<file path="config.mk">
export PLATFORM = asap7
export DESIGN_NAME = sxtf_bit_adder
export DESIGN_NICKNAME = d
export VERILOG_FILES = /design/src/rtl/sxtf_bit_adder.sv
export SDC_FILE = /design/constraint.sdc
export NUM_CORES = 1
export LEC_CHECK = 0
export ABC_AREA = 0
export BUFFER_PORTS_ARGS = -buffer_cell BUFx2_ASAP7_75t_R
export CAP_MARGIN = 20
export CELL_PAD_IN_SITES_DETAIL_PLACEMENT = 1
export CELL_PAD_IN_SITES_GLOBAL_PLACEMENT = 1
export CORE_MARGIN = 1.2
export CORE_UTILIZATION = 37
export CORNER = BC
export CTS_CLUSTER_DIAMETER = 25
export CTS_CLUSTER_SIZE = 28
export DETAILED_ROUTE_END_ITERATION = 8
export PLACE_DENSITY = 0.87
export SLEW_MARGIN = 20
export SYNTH_ARGS = -nofsm -noshare
export SYNTH_HDL_FRONTEND = slang
export SYNTH_SLANG_ARGS = --single-unit
</file>
<file path="constraint.sdc">
# times in ps, capacitances in fF
create_clock -name clk -period 295 [get_ports clk]
set_clock_uncertainty 10 [all_clocks]
set_input_delay 59 -clock clk [delete_from_list [all_inputs] [get_ports clk]]
set_output_delay 59 -clock clk [all_outputs]
set_load 5 [all_outputs]
</file>
<file path="src/rtl/sxtf_bit_adder.sv">
// 64-bit a + b + cin adder: 4-bit lookahead groups, 16-bit blocks, top lookahead unit.
// Latency: 1 cycle, registered sum/ca; throughput 1 operation per cycle.
// Backpressure: none; inputs are sampled on every rising clk edge.
module sxtf_bit_adder (
    input  logic        clk,
    input  logic        rst_n,
    input  logic [63:0] a,
    input  logic [63:0] b,
    input  logic        cin,
    output logic [63:0] sum,
    output logic        ca
);

    // Four-way lookahead: group generate, independent of the carry-in.
    function automatic logic lah_gen(input logic [3:0] g, input logic [3:0] p);
        return g[3]
             | (p[3] & g[2])
             | (p[3] & p[2] & g[1])
             | (p[3] & p[2] & p[1] & g[0]);
    endfunction

    // Four-way lookahead: group propagate.
    function automatic logic lah_prop(input logic [3:0] p);
        return p[3] & p[2] & p[1] & p[0];
    endfunction

    // Four-way lookahead: carries into positions 0..3, all derived directly from ci.
    function automatic logic [3:0] lah_carry(input logic [3:0] g,
                                             input logic [3:0] p,
                                             input logic       ci);
        logic [3:0] c;
        c[0] = ci;
        c[1] = g[0]
             | (p[0] & ci);
        c[2] = g[1]
             | (p[1] & g[0])
             | (p[1] & p[0] & ci);
        c[3] = g[2]
             | (p[2] & g[1])
             | (p[2] & p[1] & g[0])
             | (p[2] & p[1] & p[0] & ci);
        return c;
    endfunction

    logic [63:0] bit_g;
    logic [63:0] bit_p;
    logic [63:0] bit_c;

    logic [15:0] grp_g;
    logic [15:0] grp_p;
    logic [15:0] grp_ci;

    logic [3:0]  blk_g;
    logic [3:0]  blk_p;
    logic [3:0]  blk_ci;

    logic        top_g;
    logic        top_p;
    logic [63:0] sum_next;
    logic        ca_next;

    assign bit_g = a & b;
    assign bit_p = a ^ b;

    // Level 1: group G/P from bit G/P; group internal carries once the group carry-in is known.
    for (genvar k = 0; k < 16; k++) begin : g_grp
        assign grp_g[k] = lah_gen(bit_g[4*k +: 4], bit_p[4*k +: 4]);
        assign grp_p[k] = lah_prop(bit_p[4*k +: 4]);
        assign bit_c[4*k +: 4] = lah_carry(bit_g[4*k +: 4], bit_p[4*k +: 4], grp_ci[k]);
    end

    // Level 2: each block folds its four groups into block G/P and distributes group carry-ins.
    for (genvar m = 0; m < 4; m++) begin : g_blk
        assign blk_g[m] = lah_gen(grp_g[4*m +: 4], grp_p[4*m +: 4]);
        assign blk_p[m] = lah_prop(grp_p[4*m +: 4]);
        assign grp_ci[4*m +: 4] = lah_carry(grp_g[4*m +: 4], grp_p[4*m +: 4], blk_ci[m]);
    end

    // Top unit: block carry-ins c[0], c[16], c[32], c[48] and the final carry c[64].
    assign blk_ci   = lah_carry(blk_g, blk_p, cin);
    assign top_g    = lah_gen(blk_g, blk_p);
    assign top_p    = lah_prop(blk_p);
    assign ca_next  = top_g | (top_p & cin);
    assign sum_next = bit_p ^ bit_c;

    always_ff @(posedge clk or negedge rst_n) begin
        if (!rst_n) begin
            sum <= '0;
            ca  <= 1'b0;
        end else begin
            sum <= sum_next;
            ca  <= ca_next;
        end
    end

endmodule

</file>
==> reports/metrics.yaml, run 1 <==
setup_path:
  end_kind: "flop"
  crit_arrival_ps: 314
  critical_path.top_delay_family: "compound AO/OA/AOI/OAI gates"
  worstPathRequired_ps: 318
  timing.critical_path.buf_inv: 3
  crit_path_end: "sum[34]"
  critical_path_class: "in2reg"
  timing.critical_path.from: "b[5]"
  series_of_cell_instances_along_the_critical_path: "BUFx2 > BUFx3 > AO31x2 > AO22x1 > AO32x1 > AO31x2 > AO221x1 > BUFx6f > AND3x1 > OR3x1 > FAx1 > FAx1 > XOR2x2"
  number_of_stages_on_the_worst_setup_path: 13
  worstPathMaxFanout: 7
  critical_path.max_stage_delay_ps: 28
  crit_slowest_cell: "XOR2x2"
  critical_path.startpoint_type: "primary input"
timing:
  max-slew-margin-rel_pct: 71.7
  final_max_slew_viol_count: 0
  rsz0062_at_grt: "no"
  min_period_over_period_pct: 98.6
  timing.final.setup_violations: 0
  timing_worst_slew_pin_value_ps: 90.5
  finalHoldWorstSlack_ps: 18.3
  period_needed_ps: 291
  max_freq_ghz: 3.44
  hold_viol: 0
logic_synthesis:
  synth_area_per_inst_sq_um: 0.139
  area_leader_netlist: "DFFASRHQNx1"
  syn_area_sq_um: 78.0
  synth_top_area_share_pct: 31.6
  synth-seq-area-share_pct: 31.6
  synth_cell_type_count: 42
  netlist_top_cells_area: "DFFASRHQNx1 32%, XOR2x2 16%, FAx1 7.1%"
  postSynthRegisterBits: 65
  proportion_of_register_bits_with_asynchronous_set_or_reset_after_synthesis_pct: 100
  synthesis.instances: 559
  synth_top_flop_cell: "DFFASRHQNx1"
  synth.yosys.warnings: 1
floorplan:
  fp.coreArea_sq_um: 207
  rows: 53
  io-pin-count: 196
  die_width_um: 16.9
  die_h_um: 16.9
  starting_density_of_the_core_pct: 37.6
  die-area_sq_um: 286
cts:
  cts_root_buf: "BUFx4"
  clock_sink_count: 65
  tritoncts.num_buffers: 9
  cts_htree_levels: 3
  cts_tree: "built"
  cts_repair_resize_count: 0
  cts_hold_buf: 0
  post_cts.repair.setup_buffers: 0
  cts_max_path_buffers: 2
  cts.reportedPaths.clkPinSlew_ps: 18
finish:
  area.growth.synth_to_final_pct: 39.4
  final_layout_size_suffix_gt1_share_pct: 56.4
  layout_common_cells: "195 x BUFx2, 120 x INVx1, 98 x BUFx3"
  antenna_cells: 0
  nFillCells: 1553
  final_cells: 1038
  multi_input_logic_area_sq_um: 47.7
  most_common_library_cell_in_the_layout_ignoring_fill_and_taps: "BUFx2"
  register_area_sq_um: 24.6
  nets_finish: 1085
grt:
  maximum_number_of_pins_on_one_net_before_global_route_repair: 66
  wire_length_of_the_first_global_routing_pass_um: 3040
  grt_usage_pct: 8.32
  via_count_of_the_first_global_routing_pass: 6638
  gr-total-overflow: 0
place:
  cell_count_post_placement: 1022
  place.gp.congestion: 0.552
  place_hpwl_um: 1680
  port_buffers: 195
drt:
  wl_final_um: 1900
  route.detailed.wl_per_inst_um: 1.83
  post_drt_via_cell_ratio: 5.88
  initialDrtViolationCount: 73
  detail_route.drc_violations: 0
  drt_antenna_net_count: 0
  detailroute.via_count: 6107
  detailedRoute.firstPassIterationCount: 4
pwr:
  static-leakage-power_nw: 64.7
  power_per_cell_area_nw_per_um2: 12700
  ir_drop_mv: 2.60
hold_path:
  hold_path_class: "in2async"
run_status:
  run_status: "finished clean"
job:
  cap_violations: 0
[routing by layer]
layer  up-vias  track usage, %  wire length [um]
M2        3234            14.1               577
M3         288            18.2               969
M7           -               0                 0
M5           0            5.30               202
M6           0               0                 0
M1        2435               -                 -
M4         150            3.08               151
[flip-flops by register name (all words and copies together), names as in the netlist]
register,count
sum,64
ca,1
[power by group]
| part | internal (mW) | switching [mW] |
|---|---|---|
| registers | 0.390 | 0.0210 |
| clock network | 0.122 | 0.140 |
| logic | 0.346 | 0.362 |
[worst min-delay path by stage]
stage | to | slack [ps] | depth (start not counted)
after floorplan | ca | 32 | 0
after global placement | sum[0] | 68 | 3
after detailed placement | sum[26] | 71 | 2
after CTS | ca | 17 | 2
after global routing | ca | 16 | 2
final | sum[26] | 18 | 2
[area by class of cell]
cell class,count,share of cell area (%)
repair buffers,297,21.5
clock inverters,5,0.403
multi-input cells,369,43.9
flip-flops and latches,65,22.7
well taps,106,2.84
inverters,120,4.83
tie cells,65,2.62
clock buffers,11,1.22
[cells in the mapped netlist, types with 2 or more instances]
cell type / n
AOI21x1: 7
AND2x2: 32
NAND2x1: 8
DFFASRHQNx1: 65
OAI21x1: 3
AO21x1: 41
OA211x2: 11
AND3x1: 22
OA31x2: 2
BUFx6f: 2
AO221x1: 7
OA221x2: 2
AO22x1: 4
NOR3x1: 2
INVx1: 120
FAx1: 27
OR2x2: 15
OR4x1: 4
OA22x2: 2
MAJx2: 28
AO32x1: 3
NOR2x1: 5
AND4x1: 5
OA21x2: 18
OR3x1: 9
XNOR2x2: 13
AND5x1: 3
BUFx2: 2
AOI211x1: 2
XOR2x2: 80
AO31x2: 4
[cells by family after synthesis]
group	share of synthesized area, %
flip-flops	31.6
XOR/XNOR	19.4
adder cells (fa/ha/maj)	11.8
other	0.0561
buffers and inverters	7.29
AO/OA/AOI/OAI	16.6
AND/OR/NAND/NOR	13.3
[through the flow]
step	total power [mW]	util [%]	cell area, sq um	setup slack [ps]	setup TNS [ps]
2_1_floorplan	0.884	-	80.9	-18.0	-155
3_3_place_gp	1.12	51.6	107	-39.4	-1036
3_5_place_dp	1.13	51.6	107	-43.4	-1142
4_1_cts	1.39	52.5	109	7.02	0
5_1_grt	1.43	52.5	109	0.844	0
6_report	1.38	52.5	109	4.26	0
No activity file was read; power rests on OpenSTA's default activity.
==> inputs of run 2 (changes only) <==
--- a/config.mk
+++ b/config.mk
@@ -11,12 +11,13 @@
 export CELL_PAD_IN_SITES_DETAIL_PLACEMENT = 1
 export CELL_PAD_IN_SITES_GLOBAL_PLACEMENT = 1
 export CORE_MARGIN = 1.2
-export CORE_UTILIZATION = 37
+export CORE_UTILIZATION = 38
 export CORNER = BC
+export CTS_BUF_LIST = BUFx8_ASAP7_75t_R
 export CTS_CLUSTER_DIAMETER = 25
 export CTS_CLUSTER_SIZE = 28
 export DETAILED_ROUTE_END_ITERATION = 8
-export PLACE_DENSITY = 0.87
+export PLACE_DENSITY = 0.89
 export SLEW_MARGIN = 20
 export SYNTH_ARGS = -nofsm -noshare
 export SYNTH_HDL_FRONTEND = slang
==> constraint.sdc (replaced) <==
# times in ps, capacitances in fF
create_clock -name clk -period 295 [get_ports clk]
set_clock_uncertainty 10 [all_clocks]
set_input_delay 44.25 -clock clk [delete_from_list [all_inputs] [get_ports clk]]
set_output_delay 44.25 -clock clk [all_outputs]
set_load 5 [all_outputs]
==> reports/metrics.yaml, run 2 (synthesis gave the netlist of run 1 again) <==
timing:
  timing.final.setup_violations: 0  # unchanged
  max-slew-margin-rel_pct: 54.2  # -18 points
  timing_worst_slew_pin_value_ps: 147  # +56.1 ps
  final_max_slew_viol_count: 0  # unchanged
  rsz0062_at_grt: "no"
  min_period_over_period_pct: 96.1  # -2.4 points
  hold_viol: 0  # unchanged
  max_freq_ghz: 3.53  # +2.5%
  period_needed_ps: 284  # -7.19 ps
floorplan:
  die_h_um: 16.7  # -1.1%
  starting_density_of_the_core_pct: 38.9  # +1.3 points
  io-pin-count: 196  # unchanged
  fp.coreArea_sq_um: 200  # -3.4%
  rows: 52  # -1.9%
  die_width_um: 16.7  # -1.1%
  die-area_sq_um: 280  # -2.3%
finish:
  postLayoutCellArea_sq_um: 109  # +0.32%
  antenna_cells: 0  # unchanged
  largest_register_ffs: 64  # unchanged
  nets_finish: 1085  # unchanged
  multi_input_logic_area_sq_um: 47.6  # -0.21%
  nFillCells: 1508  # -2.9%
  layout_common_cells: "195 x BUFx2, 121 x INVx1, 96 x BUFx3"
  area.growth.synth_to_final_pct: 39.8
  reg_top3: "sum x64, ca x1"
  final_layout_size_suffix_gt1_share_pct: 56.3  # -0.11 points
  registers.top_by_ff_count: "sum"
  most_common_library_cell_in_the_layout_ignoring_fill_and_taps: "BUFx2"
  register_area_sq_um: 24.6  # unchanged
cts:
  cts.reportedPaths.clkPinSlew_ps: 12  # -6 ps
  cts_root_buf: "BUFx8"
  cts_tree: "built"
  cts_max_path_buffers: 2  # unchanged
  cts_repair_resize_count: 0  # unchanged
  tritoncts.num_buffers: 9  # unchanged
  cts_hold_buf: 0  # unchanged
  clock_sink_count: 65  # unchanged
  cts_htree_levels: 3  # unchanged
  post_cts.repair.setup_buffers: 0  # unchanged
pwr:
  power_per_cell_area_nw_per_um2: 13000  # +2.4%
  finalPower_mw: 1.42  # +2.8%
  static-leakage-power_nw: 65.2  # +0.78%
  ir_drop_mv: 2.94  # +13%
setup_path:
  critical_path.top_delay_family: "compound AO/OA/AOI/OAI gates"
  series_of_cell_instances_along_the_critical_path: "BUFx2 > XOR2x2 > AND3x1 > AO32x1 > AO31x2 > AO221x1 > AO211x2 > AND3x1 > NOR2x1 > FAx1 > XOR2x2"
  critical_path_class: "in2reg"
  critical_path.max_stage_delay_ps: 39  # +11 ps
  timing.critical_path.from: "a[5]"
  timing.critical_path.buf_inv: 1  # -2
  worstPathRequired_ps: 310  # -8 ps
  crit_arrival_ps: 299  # -15 ps
  critical_path.startpoint_type: "primary input"
  end_kind: "flop"
  crit_slowest_cell: "AO211x2"
  worstPathMaxFanout: 8  # +1
grt:
  wire_length_of_the_first_global_routing_pass_um: 3180  # +4.6%
  via_count_of_the_first_global_routing_pass: 6744  # +1.6%
  gr-total-overflow: 0  # unchanged
  grt_usage_pct: 8.78  # +0.45 points
  maximum_number_of_pins_on_one_net_before_global_route_repair: 35  # -47%
drt:
  detailedRoute.firstPassIterationCount: 4  # unchanged
  wl_final_um: 1970  # +3.8%
  initialDrtViolationCount: 66  # -9.6%
  detail_route.drc_violations: 0  # unchanged
  detailroute.via_count: 6240  # +2.2%
  drt_antenna_net_count: 0  # unchanged
  route.detailed.wl_per_inst_um: 1.90  # +4.0%
  post_drt_via_cell_ratio: 6.02  # +2.4%
place:
  placedInstanceArea_sq_um: 107  # about the same
  port_buffers: 195  # unchanged
  place.gp.congestion: 0.536  # -3.0%
  place_hpwl_um: 1790  # +6.5%
run_status:
  run_status: "finished clean"
job:
  cap_violations: 0  # unchanged
hold_path:
  hold_path_class: "in2async"
==> run 2: metal layers <==
| layer | vias up | track usage (%) | routed length, um |
|---|---|---|---|
| M1 | 2434 | - | - |
| M2 | 3344 | 15.1 | 593 |
| M3 | 351 | 18.6 | 994 |
| M4 | 111 | 5.32 | 251 |
| M5 | 0 | 3.84 | 133 |
| M6 | 0 | 0 | 0 |
| M7 | - | 0 | 0 |
==> run 2: worst max path at each step <==
stage               slack, ps  cells past startpoint  endpoint
detailed placement        -30                     11   sum[61]
floorplan                  -3                     12   sum[34]
global placement          -24                     11   sum[61]
finish                     11                     11   sum[61]
global route                5                     11   sum[61]
CTS                        11                     11   sum[61]
==> run 2: per-stage QoR <==
step | setup slack [ps] | util [%] | hold WS, ps | instances | setup TNS [ps]
floorplan | -3.31 | - | 17.3 | 623 | -9.45
global placement | -24.2 | 53.4 | 53.7 | 1020 | -350
detailed placement | -29.8 | 53.4 | 54.4 | 1020 | -497
CTS | 11.4 | 54.5 | 10.4 | 1036 | 0
global route | 4.78 | 54.5 | 8.88 | 1036 | 0
finish | 11.5 | 54.5 | 5.67 | 1036 | 0
==> run 2: cell type report <==
| class | instances | share of cell area (%) |
|---|---|---|
| clock inverters | 6 | 0.374 |
| repair buffers | 297 | 21.5 |
| tie cells | 65 | 2.61 |
| inverters | 120 | 4.81 |
| clock buffers | 10 | 1.60 |
| multi-input cells | 369 | 43.7 |
| well taps | 104 | 2.78 |
| flip-flops and latches | 65 | 22.6 |
==> run 2: where the power goes <==
part / switching, mW / internal, mW / total (mW)
sequential: 0.0217 / 0.392 / 0.414
clock: 0.134 / 0.161 / 0.295
combinational: 0.366 / 0.344 / 0.710
total: 0.522 / 0.897 / 1.42
==> inputs of run 3 (changes only) <==
--- a/config.mk
+++ b/config.mk
@@ -11,13 +11,13 @@
 export CELL_PAD_IN_SITES_DETAIL_PLACEMENT = 1
 export CELL_PAD_IN_SITES_GLOBAL_PLACEMENT = 1
 export CORE_MARGIN = 1.2
-export CORE_UTILIZATION = 38
+export CORE_UTILIZATION = 42
 export CORNER = BC
 export CTS_BUF_LIST = BUFx8_ASAP7_75t_R
 export CTS_CLUSTER_DIAMETER = 25
 export CTS_CLUSTER_SIZE = 28
 export DETAILED_ROUTE_END_ITERATION = 8
-export PLACE_DENSITY = 0.89
+export PLACE_DENSITY = 0.92
 export SLEW_MARGIN = 20
 export SYNTH_ARGS = -nofsm -noshare
 export SYNTH_HDL_FRONTEND = slang
==> constraint.sdc (replaced) <==
# times in ps, capacitances in fF
create_clock -name clk -period 290 [get_ports clk]
set_clock_uncertainty 10 [all_clocks]
set_input_delay 43.5 -clock clk [delete_from_list [all_inputs] [get_ports clk]]
set_output_delay 43.5 -clock clk [all_outputs]
set_load 5 [all_outputs]
==> reports/metrics.yaml, run 3 (synthesis gave the netlist of run 1 again) <==
cts:
  cts_tree: "built"
  cts_max_path_buffers: 2  # unchanged
  cts_repair_resize_count: 0  # unchanged
  cts.reportedPaths.clkPinSlew_ps: 11  # about the same
  clock_sink_count: 65  # unchanged
  post_cts.repair.setup_buffers: 0  # unchanged
  tritoncts.num_buffers: 9  # unchanged
  cts_hold_buf: 0  # unchanged
  cts_htree_levels: 3  # unchanged
  cts_root_buf: "BUFx8"
pwr:
  finalPower_mw: 1.45  # +2.1%
  ir_drop_mv: 3.36  # +14%
  power_per_cell_area_nw_per_um2: 13200  # +1.6%
  static-leakage-power_nw: 65.6  # +0.57%
setup_path:
  end_kind: "flop"
  critical_path.top_delay_family: "compound AO/OA/AOI/OAI gates"
  worstPathMaxFanout: 8  # unchanged
  critical_path.max_stage_delay_ps: 40  # about the same
  series_of_cell_instances_along_the_critical_path: "BUFx2 > XOR2x2 > AND3x1 > AO32x1 > AO31x2 > AO221x1 > AO211x2 > AND3x1 > NOR2x1 > FAx1 > XOR2x2"
  critical_path_class: "in2reg"
  worstPathRequired_ps: 306  # -4 ps
  timing.critical_path.buf_inv: 1  # unchanged
  crit_arrival_ps: 297  # about the same
  crit_slowest_cell: "AO211x2"
  critical_path.startpoint_type: "primary input"
floorplan:
  fp.coreArea_sq_um: 179  # -10%
  io-pin-count: 196  # unchanged
  die-area_sq_um: 257  # -8.2%
  die_width_um: 16.0  # -4.2%
  starting_density_of_the_core_pct: 43.5  # +4.5 points
  die_h_um: 16.0  # -4.2%
  rows: 49  # -5.8%
hold_path:
  hold_path_class: "in2async"
grt:
  via_count_of_the_first_global_routing_pass: 6700  # -0.65%
  maximum_number_of_pins_on_one_net_before_global_route_repair: 66  # +89%
  gr-total-overflow: 0  # unchanged
  wire_length_of_the_first_global_routing_pass_um: 3190  # +0.44%
  grt_usage_pct: 9.63  # +0.85 points
finish:
  nets_finish: 1094  # +0.83%
  largest_register_ffs: 64  # unchanged
  reg_top3: "sum x64, ca x1"
  nFillCells: 1405  # -6.8%
  area.growth.synth_to_final_pct: 40.5
  antenna_cells: 0  # unchanged
  layout_common_cells: "195 x BUFx2, 121 x INVx1, 108 x BUFx3"
  registers.top_by_ff_count: "sum"
  final_layout_size_suffix_gt1_share_pct: 56.7  # +0.42 points
  most_common_library_cell_in_the_layout_ignoring_fill_and_taps: "BUFx2"
drt:
  detail_route.drc_violations: 0  # unchanged
  detailedRoute.firstPassIterationCount: 4  # unchanged
  wl_final_um: 2000  # +1.6%
  drt_antenna_net_count: 0  # unchanged
  route.m3.wl_um: 1040  # +5.0%
  post_drt_via_cell_ratio: 6.01  # -0.24%
  detailroute.via_count: 6243  # +0.048%
  wirelength_m2_um: 614  # +3.5%
  initialDrtViolationCount: 112  # +70%
  route.m4.wl_um: 242  # -3.6%
  route.detailed.wl_per_inst_um: 1.93  # +1.3%
timing:
  max_freq_ghz: 3.55
  hold_viol: 0  # unchanged
  rsz0062_at_grt: "no"
  finalWorstSetupSlack_ps: 8.38  # -3.07 ps
  min_period_over_period_pct: 97.1
  finalHoldWorstSlack_ps: 1.96  # -3.71 ps
  timing_worst_slew_pin_value_ps: 126  # -20.2 ps
  period_needed_ps: 282
  timing.final.setup_violations: 0  # unchanged
  final_max_slew_viol_count: 0  # unchanged
  max-slew-margin-rel_pct: 60.5  # +6.3 points
place:
  place.gp.congestion: 0.566  # +5.7%
  pre_cts_slack_ps: -31.4  # -1.55 ps
  place_hpwl_um: 1780  # -0.83%
  port_buffers: 195  # unchanged
run_status:
  run_status: "finished clean"
job:
  cap_violations: 0  # unchanged
==> run 3: layout make-up <==
type                            instances  area, sq um  area share (%)
Clock buffer                           10         1.75            1.60
Timing Repair Buffer                  306         24.1            22.0
Multi-Input combinational cell        369         47.7            43.5
Clock inverter                          6        0.408           0.373
Tie cell                               65         2.84            2.60
Tap cell                               98         2.86            2.61
Inverter                              120         5.25            4.79
Sequential cell                        65         24.6            22.5
==> run 3: worst paths after layout <==
path	start	to	slack [ps]	cells after the start
setup / recovery	b[5]	sum[61]	8	11
hold / removal	rst_n	sum[27]	2	2
max in group asynchronous	rst_n	sum[55]	225	2
min in group clk	cin	sum[0]	10	3
==> run 3: metal layers <==
metal  part of all wire, %  up-vias  GRT usage, %
M7                       0        -             0
M6                       0        0             0
M5                     5.1        0          3.49
M4                      12       99          5.18
M3                      52      365          21.5
M2                      31     3327          16.4
M1                       -     2452             -
==> run 3: power breakdown <==
group          switching (mW)  internal [mW]
clock                   0.136          0.164
sequential             0.0229          0.399
combinational           0.373          0.355
total                   0.532          0.918
==> run 3: stage by stage <==
stage | instances | area [sq um] | util, % | setup TNS [ps]
2_1_floorplan | 623 | 80.9 | - | -29.3
3_3_place_gp | 1023 | 107 | 59.9 | -442
3_5_place_dp | 1023 | 107 | 59.9 | -589
4_1_cts | 1039 | 110 | 61.1 | 0
5_1_grt | 1039 | 110 | 61.1 | 0
6_report | 1039 | 110 | 61.1 | 0
